[config.mk]
export PLATFORM = asap7
export DESIGN_NAME = dmem_port_arbiter
export DESIGN_NICKNAME = d
export VERILOG_FILES = /design/src/rtl/dmem_port_arbiter_pkg.sv /design/src/rtl/dmem_port_arbiter_rr_pick2.sv /design/src/rtl/dmem_port_arbiter.sv
export SDC_FILE = /design/constraint.sdc
export NUM_CORES = 1
export LEC_CHECK = 0
export BUFFER_PORTS_ARGS = -buffer_cell BUFx2_ASAP7_75t_R
export CAP_MARGIN = 10
export CELL_PAD_IN_SITES_DETAIL_PLACEMENT = 1
export CELL_PAD_IN_SITES_GLOBAL_PLACEMENT = 2
export CORE_ASPECT_RATIO = 1.5
export CORE_MARGIN = 3
export CORE_UTILIZATION = 23
export CORNER = WC
export DETAILED_ROUTE_END_ITERATION = 10
export PLACE_DENSITY = 0.91
export SLEW_MARGIN = 20
export SYNTH_ARGS = -nofsm -noshare
export SYNTH_HDL_FRONTEND = slang
export SYNTH_SLANG_ARGS = --single-unit
[constraint.sdc]
# times in ps, capacitances in fF
create_clock -name clk -period 560 [get_ports clk]
set_clock_uncertainty 15 [all_clocks]
set_input_delay 168 -clock clk [delete_from_list [all_inputs] [get_ports clk]]
set_output_delay 168 -clock clk [all_outputs]
set_load 10 [all_outputs]
[src/rtl/dmem_port_arbiter_pkg.sv]
// rtl/dmem_port_arbiter_pkg.sv - shared types and helpers for the data-memory port arbiter
package arb_pkg;

    typedef enum logic [1:0] {
        IDLE    = 2'd0,
        OWN_CPU = 2'd1,
        OWN_LD  = 2'd2
    } arb_state_t;

    typedef enum logic {
        OWN_CPU_ID = 1'b0,
        OWN_LD_ID  = 1'b1
    } owner_t;

    localparam int BURST_CNT_W = 8;

    // Saturating burst counter step; once at the cap the owner stays there until it leaves.
    function automatic logic [BURST_CNT_W-1:0] burst_inc(
        input logic [BURST_CNT_W-1:0] cnt,
        input logic [BURST_CNT_W-1:0] cap
    );
        if (cnt >= cap) begin
            return cap;
        end
        return cnt + 8'd1;
    endfunction

    // Ownership state that corresponds to a requester id.
    function automatic arb_state_t owner_to_state(input owner_t who);
        return (who == OWN_LD_ID) ? OWN_LD : OWN_CPU;
    endfunction

endpackage

[src/rtl/dmem_port_arbiter_rr_pick2.sv]
// rtl/dmem_port_arbiter_rr_pick2.sv - two-way round-robin pick, combinational
module rr_pick2
    import arb_pkg::*;
(
    input  logic   req_cpu,
    input  logic   req_ld,
    input  owner_t last_owner,
    output owner_t pick,
    output logic   pick_valid
);

    // A lone requester wins outright; on a tie the one that did not own last goes first.
    always_comb begin
        pick       = OWN_CPU_ID;
        pick_valid = req_cpu | req_ld;
        if (req_cpu && req_ld) begin
            pick = (last_owner == OWN_CPU_ID) ? OWN_LD_ID : OWN_CPU_ID;
        end else if (req_ld) begin
            pick = OWN_LD_ID;
        end
    end

endmodule

[src/rtl/dmem_port_arbiter.sv]
// rtl/dmem_port_arbiter.sv - round-robin cpu/loader arbiter for one dmem port (optional ARB_STATS_EN statistics)
module dmem_port_arbiter
    import arb_pkg::*;
#(
    parameter int ADDR_W    = 32,
    parameter int DATA_W    = 32,
    parameter int MAX_BURST = 4
) (
    input  logic              clk,
    input  logic              reset,
    input  logic              cpu_req,
    input  logic              cpu_we,
    input  logic [ADDR_W-1:0] cpu_addr,
    input  logic [DATA_W-1:0] cpu_wdata,
    output logic              cpu_gnt,
    output logic [DATA_W-1:0] cpu_rdata,
    output logic              cpu_rvalid,
    input  logic              ld_req,
    input  logic              ld_we,
    input  logic [ADDR_W-1:0] ld_addr,
    input  logic [DATA_W-1:0] ld_wdata,
    output logic              ld_gnt,
    output logic [DATA_W-1:0] ld_rdata,
    output logic              ld_rvalid,
    output logic              mem_we,
    output logic [ADDR_W-1:0] mem_a,
    output logic [DATA_W-1:0] mem_wd,
    input  logic [DATA_W-1:0] mem_rd,
    output logic [31:0]       stat_cpu_cnt,
    output logic [31:0]       stat_ld_cnt,
    output logic [31:0]       stat_conflict_cnt
);

    localparam logic [BURST_CNT_W-1:0] BURST_MAX = BURST_CNT_W'(MAX_BURST);

    arb_state_t             state;
    arb_state_t             state_nxt;
    owner_t                 last_owner;
    owner_t                 last_owner_nxt;
    owner_t                 cur_owner;
    logic [BURST_CNT_W-1:0] burst_cnt;
    logic [BURST_CNT_W-1:0] burst_cnt_nxt;
    logic [BURST_CNT_W-1:0] burst_after;
    logic                   cpu_beat;
    logic                   ld_beat;
    logic                   owner_req;
    owner_t                 idle_pick;
    logic                   idle_valid;
    owner_t                 hand_pick;
    logic                   hand_valid;

    assign cpu_gnt   = (state == OWN_CPU);
    assign ld_gnt    = (state == OWN_LD);
    assign cpu_beat  = cpu_req & cpu_gnt;
    assign ld_beat   = ld_req & ld_gnt;
    assign cur_owner = ld_gnt ? OWN_LD_ID : OWN_CPU_ID;
    assign owner_req = ld_gnt ? ld_req : cpu_req;

    // Arbitration from IDLE: both requests compete against last_owner.
    rr_pick2 u_pick_idle (
        .req_cpu    (cpu_req),
        .req_ld     (ld_req),
        .last_owner (last_owner),
        .pick       (idle_pick),
        .pick_valid (idle_valid)
    );

    // Hand-off from an owner: the owner's own request is masked so only the other side can win.
    rr_pick2 u_pick_hand (
        .req_cpu    (cpu_req & ~cpu_gnt),
        .req_ld     (ld_req & ~ld_gnt),
        .last_owner (cur_owner),
        .pick       (hand_pick),
        .pick_valid (hand_valid)
    );

    // Only a beat reaches dmem; everything else parks the port at zero.
    always_comb begin
        mem_we = 1'b0;
        mem_a  = '0;
        mem_wd = '0;
        if (cpu_beat) begin
            mem_we = cpu_we;
            mem_a  = cpu_addr;
            mem_wd = cpu_wdata;
        end else if (ld_beat) begin
            mem_we = ld_we;
            mem_a  = ld_addr;
            mem_wd = ld_wdata;
        end
    end

    // Ownership next-state: release on dropped req, forced hand-off at the burst cap under contention.
    always_comb begin
        state_nxt      = state;
        last_owner_nxt = last_owner;
        burst_cnt_nxt  = burst_cnt;
        burst_after    = burst_inc(burst_cnt, BURST_MAX);
        case (state)
            IDLE: begin
                if (idle_valid) begin
                    state_nxt = owner_to_state(idle_pick);
                end
            end
            OWN_CPU, OWN_LD: begin
                if (!owner_req) begin
                    last_owner_nxt = cur_owner;
                    burst_cnt_nxt  = '0;
                    state_nxt      = hand_valid ? owner_to_state(hand_pick) : IDLE;
                end else if ((burst_after >= BURST_MAX) && hand_valid) begin
                    last_owner_nxt = cur_owner;
                    burst_cnt_nxt  = '0;
                    state_nxt      = owner_to_state(hand_pick);
                end else begin
                    burst_cnt_nxt = burst_after;
                end
            end
            default: begin
                state_nxt     = IDLE;
                burst_cnt_nxt = '0;
            end
        endcase
    end

    // Ownership state register.
    always_ff @(posedge clk) begin
        if (reset) begin
            state      <= IDLE;
            last_owner <= OWN_LD_ID;
            burst_cnt  <= '0;
        end else begin
            state      <= state_nxt;
            last_owner <= last_owner_nxt;
            burst_cnt  <= burst_cnt_nxt;
        end
    end

    // Read-data return: capture dmem on a read beat, pulse that requester's rvalid one cycle later.
    always_ff @(posedge clk) begin
        if (reset) begin
            cpu_rdata  <= '0;
            ld_rdata   <= '0;
            cpu_rvalid <= 1'b0;
            ld_rvalid  <= 1'b0;
        end else begin
            cpu_rvalid <= cpu_beat & ~cpu_we;
            ld_rvalid  <= ld_beat & ~ld_we;
            if (cpu_beat && !cpu_we) begin
                cpu_rdata <= mem_rd;
            end
            if (ld_beat && !ld_we) begin
                ld_rdata <= mem_rd;
            end
        end
    end

`ifdef ARB_STATS_EN
    logic [31:0] cpu_cnt_q;
    logic [31:0] ld_cnt_q;
    logic [31:0] conflict_cnt_q;
    logic        conflict;

    assign conflict = (cpu_gnt & ld_req) | (ld_gnt & cpu_req) |
                      ((state == IDLE) & cpu_req & ld_req);

    // Beat and contention counters; free-running, wrap naturally.
    always_ff @(posedge clk) begin
        if (reset) begin
            cpu_cnt_q      <= '0;
            ld_cnt_q       <= '0;
            conflict_cnt_q <= '0;
        end else begin
            if (cpu_beat) begin
                cpu_cnt_q <= cpu_cnt_q + 32'd1;
            end
            if (ld_beat) begin
                ld_cnt_q <= ld_cnt_q + 32'd1;
            end
            if (conflict) begin
                conflict_cnt_q <= conflict_cnt_q + 32'd1;
            end
        end
    end

    assign stat_cpu_cnt      = cpu_cnt_q;
    assign stat_ld_cnt       = ld_cnt_q;
    assign stat_conflict_cnt = conflict_cnt_q;
`else
    assign stat_cpu_cnt      = '0;
    assign stat_ld_cnt       = '0;
    assign stat_conflict_cnt = '0;
`endif

endmodule

==> flow_summary.toml, run 1 <==
[clock_network]
clk_latency_ps = 99
cts_buffers = 9
cts_root_buf = "BUFx4"
clkSlewWorstSetupHoldPaths_ps = 40
cts_tree = "done"
clock_tree.buffer_depth = 2
htreeDepth = 3
clock-sinks = 72

[detailed_routing]
post-route-drc-count = 0
final_antenna_net_count = 0
drt_wl_total_mm = 3.11
routed-wl-m4_um = 906
routed-wl-m3_mm = 1.00
drtIter0Drc = 180
wire_per_inst_um = 3.21
first_pass_iters = 4
wl_m2_um = 888
via_per_inst = 5.98
vias = 5791

[power]
peakVddDrop_mv = 1.11
p_per_area_nw_per_um2 = 4060
power.leakage_nw = 1450

[logic_synthesis]
syn_inst = 644
netlist_area_um2 = 71.1
synth_seq_cells = 72
ys_warn_count = 1
synth_largest_area_cell = "DFFHQNx1"
synth.top_cell.area_share = 0.295
synthTopCellsByArea = "DFFHQNx1 (30%), BUFx2 (21%), AO32x1 (11%)"
avgSynthCellArea_um2 = 0.110
ys_seq_area_frac = 0.295
yosysUniqueCellTypes = 25

[global_route]
grt_use_total = 0.0645
grt_max_degree = 40
grt_pass1_vias = 5968
overflow = 0
grt_pass1_wl_mm = 4.19

[timing]
rsz0062_at_grt = "true"
finalCriticalPeriod_ps = 594
fmax_mhz = 1680
setup_viol = 65
slew_viol_final = 0
fin_ws_ps = -34.4
hold_violations = 0
worst_pin_slew_ps = 127
slew_headroom = 0.603
setup_tns_ps = -1961
timing.final.crit_share = 1.06

[worst_setup_path]
required_ps = 377
cp_max_fo = 17
critPathKind = "register to output pin"
worstSetupEndpointType = "output pin"
reg2reg_slack_ps = 110
start_kind = "register"
critPathArrivalTime_ps = 411
r2r_cells = 7

[final_layout]
layout_commonest_cell = "BUFx2"
n_fill_cell = 1759
multiInputGateArea_um2 = 24.3
register_area_um2 = 21.0
syn2layout_area_growth_pct = 27.2
final_net_count = 973
antenna_cells = 0
drive_gt1_frac = 0.555
most-common-layout-cells = "BUFx2 (243), TIELOx1 (96), BUFx6f (74)"

[die]
die_area_um2 = 560
ios = 395
die_x_um = 20.4
start_util = 0.236
fp.dieH_um = 27.5
core_um2 = 301
rows = 78

[place]
dp_hpwl_mm = 2.65
portBuffers = 298
place_ws_ps = -30.4
place_congestion = 0.578

[min_path]
holdPathStages = 2
min_path_type = "input port to register"

[run]
cap_violations = 0

[outcome]
outcome = "finished, violations left"
violations = "setup timing"
==> metrics by stage <==
stage               total power (W)  utilization  instance area, um^2  instances  hold WS (ps)
floorplan                  0.000249            -                 78.9        739          87.4
global placement           0.000252        0.269                 81.2        944          91.7
global route               0.000379        0.300                 90.5        968          81.8
detailed placement         0.000253        0.269                 81.2        944          93.9
CTS                        0.000369        0.299                 90.0        967          83.8
finish                     0.000368        0.300                 90.5        968          87.9
==> critical path, stage by stage (launching register included) <==
cell and delay, ps:
DFFHQNx1 95, INVx1 26, AND3x4 55, BUFx6f 37
AO32x1 55, BUFx6f 38
==> sequential cells by signal, summed over array words and instances (netlist names) <==
| name | count |
|---|---|
| ld_rdata | 32 |
| cpu_rvalid | 1 |
| cpu_rdata | 32 |
| state | 2 |
| ld_rvalid | 1 |
| burst_cnt | 3 |
| last_owner | 1 |
==> kinds of logic (layout without fill, tap and decap cells) <==
| group | after synthesis | count (layout) | synth area share |
|---|---|---|---|
| AND/OR/NAND/NOR | 83 | 83 | 0.105 |
| other | 1 | 96 | 0.000615 |
| buffers and inverters | 344 | 417 | 0.364 |
| AO/OA/AOI/OAI | 144 | 144 | 0.235 |
| flip-flops | 72 | 72 | 0.295 |
==> cell type report <==
type | instances | share of cell area
clock inverter | 5 | 0.0134
multi-input combinational | 227 | 0.269
tie | 96 | 0.0464
inverter | 74 | 0.0363
timing repair buffer | 327 | 0.333
tap | 156 | 0.0503
sequential | 72 | 0.232
clock buffer | 11 | 0.0198
==> cells in the mapped netlist <==
master / number
AND2x2: 4
AND3x1: 2
AND4x1: 1
AND4x2: 1
AO21x1: 4
AO221x1: 1
AO22x1: 2
AO32x1: 68
BUFx2: 204
BUFx3: 31
BUFx4f: 2
BUFx6f: 33
DFFHQNx1: 72
INVx1: 72
INVx2: 2
NAND2x1: 39
NOR2x1: 3
OA211x2: 65
OA21x2: 2
OAI21x1: 2
OR2x2: 27
OR2x4: 4
OR4x1: 1
OR4x2: 1
TIELOx1: 1
==> power by group <==
part | switching, W | internal, W
Combinational | 0.0000918 | 0.0000398
Clock | 0.0000519 | 0.0000562
Sequential | 0.00000198 | 0.000125
==> per-layer routing <==
metal | part of all wire | track usage
M2 | 0.29 | 0.0973
M3 | 0.32 | 0.0913
M4 | 0.29 | 0.101
M6 | 0 | 0
M7 | 0 | 0
M5 | 0.099 | 0.0416
==> repair_timing <==
| item | in CTS | in global routing |
|---|---|---|
| hold buffers | 0 | 0 |
| endpoints found under the setup margin | 67 | 67 |
| resized for setup | 214 | 4 |
| setup buffers | 5 | 2 |
| pin swaps | 1 | 4 |
| cloned | 2 | 0 |
==> path summary, 6_finish.rpt <==
kind,startpoint,endpoint
hold / removal,reset,cpu_rvalid
setup / recovery,state[0],mem_a[1]
hold reg to reg,last_owner,last_owner
setup reg to reg,state[0],ld_rdata[15]
Power figures use the tool's default switching activity.
==> run 2: changes to the inputs <==
- CORE_UTILIZATION: 23 -> 24
- PLACE_DENSITY: 0.91 -> 0.92
- SYNTH_HIERARCHICAL: unset -> 1
- SYNTH_MINIMUM_KEEP_SIZE: unset -> 0
==> flow_summary.toml, run 2 <==
[clock_network]
cts_buffers = 9
cts_root_buf = "BUFx4"
clk_latency_ps = 96
clock_tree.buffer_depth = 2
clkSlewWorstSetupHoldPaths_ps = 34
cts_tree = "done"
cts.hold.buffers_added = 0
clock-sinks = 72
htreeDepth = 3

[detailed_routing]
vias = 6336
drt_wl_total_mm = 3.44
final_antenna_net_count = 0
drtIter0Drc = 179
wire_per_inst_um = 3.46
post-route-drc-count = 0
first_pass_iters = 4
via_per_inst = 6.37

[timing]
setup_viol = 66
timing.final.crit_share = 1.08
hold_violations = 0
slew_headroom = 0.517
hold_ws_ps = 79.3
slew_viol_final = 0
fmax_mhz = 1650
worst_pin_slew_ps = 155
finalCriticalPeriod_ps = 607
rsz0062_at_grt = "true"
fin_ws_ps = -46.7

[worst_setup_path]
worstSetupEndpointType = "output pin"
critPathArrivalTime_ps = 424
timing.rr.start = "state[1]"
cpPeakStageDelay_ps = 104
crit_chain = "BUFx6f -> AND3x4 -> BUFx6f -> AO32x1 -> BUFx6f"
cpLargestDelayFamily = "buffers and inverters"
slowest_stage = "DFFHQNx2"
path_common_cell = "BUFx6f"
required_ps = 377
cp_max_fo = 10
reg2reg_slack_ps = 68
critPathKind = "register to output pin"
start_kind = "register"
critical_path_buf_inv_count = 3
crit_start = "state[0]"

[die]
core_um2 = 301
rows = 78
ios = 395
die_area_um2 = 562
start_util = 0.247
fp.dieH_um = 27.6
die_x_um = 20.4

[place]
placed_area_um2 = 83.3
dp_hpwl_mm = 2.80
portBuffers = 298
place_ws_ps = -32.8
place_congestion = 0.598

[logic_synthesis]
netlist_area_um2 = 74.4
ys_warn_count = 34
avgSynthCellArea_um2 = 0.112
synth-main-ff-cell = "DFFHQNx1"
async_flop_share = 0
synthTopCellsByArea = "DFFHQNx1 (28%), BUFx2 (20%), AO32x1 (11%)"
synth.top_cell.area_share = 0.282
ys_seq_area_frac = 0.282
synth_seq_cells = 72
syn_inst = 665
synth.most_common_cell = "BUFx2"
yosysUniqueCellTypes = 28
synth_common_cells = "BUFx2 (200), INVx1 (76), DFFHQNx1 (72)"
synth_largest_area_cell = "DFFHQNx1"

[power]
sw_frac_of_total = 0.475
peakVddDrop_mv = 1.65
report.power.total_w = 0.000697
p_seq_frac = 0.218
p_comb_frac = 0.653
power.switching_w = 0.000331
p_int_w = 0.000364
p_per_area_nw_per_um2 = 7440
power.leakage_nw = 1540
pwr-share-clk = 0.129

[final_layout]
reg.largest.list = "cpu_rdata: 32 flops, ld_rdata: 32 flops, burst_cnt: 3 flops"
syn2layout_area_growth_pct = 25.9
layout_commonest_cell = "BUFx2"
final_util = 0.311
most-common-layout-cells = "BUFx2 (247), TIELOx1 (96), BUFx6f (83)"
drive_gt1_frac = 0.533
final_net_count = 1001
antenna_cells = 0
final_cell_area_um2 = 93.7

[outcome]
outcome = "finished, violations left"
violations = "setup timing"

[global_route]
overflow = 0
grt_pass1_wl_mm = 4.48
grt_max_degree = 62
grt_use_total = 0.0684
grt_pass1_vias = 6190

[run]
cap_violations = 0

[min_path]
min_path_type = "input port to register"
min_from = "reset"
run 2: changes by cell type after synthesis, moves of 4 or more:
cell | previous run | this run
AO21x1 | 4 | 65
AOI21x1 | 0 | 4
OR2x4 | 4 | 0
INVx1 | 72 | 76
OA21x2 | 2 | 7
BUFx2 | 204 | 200
NAND2x1 | 39 | 2
OR2x2 | 27 | 4
BUFx12f | 0 | 5
run 2: layer usage:
layer  global-route usage  wire length, um
M2                  0.106              977
M3                  0.106             1280
M4                  0.114             1030
M5                 0.0222              152
M6                      0                0
M7                      0                0
run 2: worst paths after layout:
kind              cells past startpoint            to
setup / recovery                      5    mem_wd[21]
hold reg to reg                       2  burst_cnt[2]
hold / removal                        2  burst_cnt[2]
setup reg to reg                      7  burst_cnt[1]
run 2: timing repair:
action	CTS	global route
gates cloned	3	8
endpoints found under the hold margin	0	0
setup buffers	5	1
pin swaps	10	8
gates resized for setup	213	32
endpoints found under the setup margin	67	66
run 2: layout make-up:
type | instances | area (um^2)
fillers | 1813 | 208
repair buffers | 339 | 32.5
multi-input cells | 238 | 25.9
flip-flops and latches | 72 | 21.0
well taps | 156 | 4.55
tie cells | 96 | 4.20
inverters | 79 | 3.65
clock buffers | 14 | 1.82
clock inverters | 1 | 0.0729
run 2: power by group through the flow:
stage               Combinational, W   Clock, W  Sequential (W)
detailed placement          0.000373          0        0.000158
global placement            0.000371          0        0.000158
global route                0.000471  0.0000964        0.000152
finish                      0.000455  0.0000901        0.000152
CTS                         0.000431  0.0000927        0.000152
floorplan                   0.000377          0        0.000156
run 2: cell families after synthesis:
| kind of cell | count (synthesis) | synth area share |
|---|---|---|
| compound gates | 215 | 0.313 |
| simple gates | 22 | 0.0310 |
| other cells | 1 | 0.000588 |
| buf+inv | 355 | 0.373 |
| flops | 72 | 0.282 |
run 2: metrics by stage:
stage | setup TNS [ps] | instances
6_report | -2621 | 995
5_1_grt | -3950 | 995
4_1_cts | -3064 | 986
3_5_place_dp | -1493 | 963
3_3_place_gp | -1481 | 963
2_1_floorplan | -0.959 | 760
==> run 3: changes to the inputs <==
- CORE_MARGIN: 3 -> unset
- CTS_CLUSTER_DIAMETER: unset -> 15
- TNS_END_PERCENT: unset -> 30
==> flow_summary.toml, run 3 (synthesis results as in run 2) <==
[outcome]
outcome = "finished, violations left"
violations = "setup timing"

[detailed_routing]
post-route-drc-count = 0
drtIter0Drc = 142
final_antenna_net_count = 0
wire_per_inst_um = 2.38
vias = 6123
first_pass_iters = 4
via_per_inst = 6.16
drt_wl_total_mm = 2.36

[place]
place_congestion = 0.612
portBuffers = 298
dp_hpwl_mm = 1.87
placed_cells = 971

[final_layout]
layout_commonest_cell = "BUFx2"
drive_gt1_frac = 0.530
instances_no_fill = 994
syn2layout_area_growth_pct = 24.0
antenna_cells = 0
final_net_count = 997
final_util = 0.302
reg.largest.list = "cpu_rdata: 32 flops, ld_rdata: 32 flops, burst_cnt: 3 flops"
most-common-layout-cells = "BUFx2 (247), TIELOx1 (96), BUFx6f (78)"

[die]
die_x_um = 16.4
core_um2 = 305
start_util = 0.244
die_area_um2 = 386
rows = 79
ios = 395
fp.dieH_um = 23.6

[clock_network]
clkSlewWorstSetupHoldPaths_ps = 26
clk_latency_ps = 80
cts_buffers = 9
clock_tree.buffer_depth = 2
cts_root_buf = "BUFx8"
cts_tree = "done"
clock-sinks = 72
htreeDepth = 3

[worst_setup_path]
cp_max_fo = 12
required_ps = 377
start_kind = "register"
worstSetupEndpointType = "output pin"
critPathArrivalTime_ps = 393
critPathKind = "register to output pin"

[global_route]
grt_pass1_wl_mm = 3.50
grt_max_degree = 62
overflow = 0
grt_use_total = 0.0724
grt_pass1_vias = 6337

[timing]
fin_ws_ps = -15.5
slew_headroom = 0.417
worst_pin_slew_ps = 187
finalCriticalPeriod_ps = 576
fmax_mhz = 1740
timing.final.crit_share = 1.03
hold_violations = 0
rsz0062_at_grt = "true"
setup_viol = 61
slew_viol_final = 0

[power]
p_comb_frac = 0.635
pwr-share-clk = 0.142
power.leakage_nw = 1470
p_seq_frac = 0.223
peakVddDrop_mv = 1.72
p_int_w = 0.000353
sw_frac_of_total = 0.479
power.switching_w = 0.000326
p_per_area_nw_per_um2 = 7380

[min_path]
min_path_type = "input port to register"

[run]
cap_violations = 0
[run 3: cell types whose count changed in the layout (fill, tap and decap cells not counted), moves of 5 or more]
cell     previous run  this run
BUFx4               9         0
BUFx8               0         9
BUFx12f             9         3
BUFx3               2         7
BUFx6f             83        78
[run 3: layout make-up]
type,count,area (um^2)
clock buffers,10,1.65
flip-flops and latches,72,21.0
clock inverters,6,0.539
well taps,158,4.61
multi-input cells,238,25.8
inverters,79,3.65
repair buffers,335,30.8
fillers,1773,213
tie cells,96,4.20
[run 3: worst paths after layout]
path / startpoint / end / slack (ps) / cells after the start
setup / recovery: state[1] / mem_wd[26] / -16 / 5
hold / removal: reset / burst_cnt[2] / 97 / 2
setup reg to reg: state[1] / last_owner / 60 / 10
hold reg to reg: burst_cnt[1] / burst_cnt[2] / 98 / 2
[run 3: worst max-delay path, stage by stage, from the launching register on]
cell and delay (ps):
DFFHQNx1 93, BUFx3 41, AND2x6 42, BUFx12f 34
AO32x1 54, BUFx6f 39
[run 3: metrics by stage]
| step | hold WS (ps) | setup TNS, ps | instance area [um^2] | setup slack [ps] | power [W] |
|---|---|---|---|---|---|
| finish | 97.0 | -533 | 92.3 | -15.5 | 0.000681 |
| global route | 95.9 | -1533 | 92.3 | -30.2 | 0.000701 |
| CTS | 95.5 | -577 | 92.3 | -14.5 | 0.000684 |
| detailed placement | 97.9 | -876 | 84.0 | -25.6 | 0.000531 |
| global placement | 98.6 | -815 | 84.0 | -19.8 | 0.000530 |
| floorplan | 90.8 | -290 | 79.2 | -7.22 | 0.000527 |
[run 3: what timing repair did]
| item | in CTS | in global routing |
|---|---|---|
| setup endpoints to repair | 66 | 65 |
| setup buffers | 5 | 0 |
| cloned | 2 | 0 |
| resized for setup | 212 | 0 |
| pin swaps | 9 | 7 |
| hold buffers | 0 | 0 |
[run 3: metal layers]
metal	routed length, um	up-vias	part of all wire	track usage
M1	-	2310	-	-
M2	749	3142	0.32	0.127
M3	1070	555	0.45	0.141
M4	418	116	0.18	0.0625
M5	118	0	0.050	0.0274
M6	0	0	0	0
M7	0	-	0	0
[run 3: power groups by stage]
| stage | clock network (W) | logic [W] | registers [W] |
|---|---|---|---|
| floorplan | 0 | 0.000371 | 0.000156 |
| global placement | 0 | 0.000372 | 0.000158 |
| detailed placement | 0 | 0.000374 | 0.000158 |
| CTS | 0.0000984 | 0.000434 | 0.000152 |
| global route | 0.000103 | 0.000446 | 0.000153 |
| finish | 0.0000968 | 0.000432 | 0.000152 |
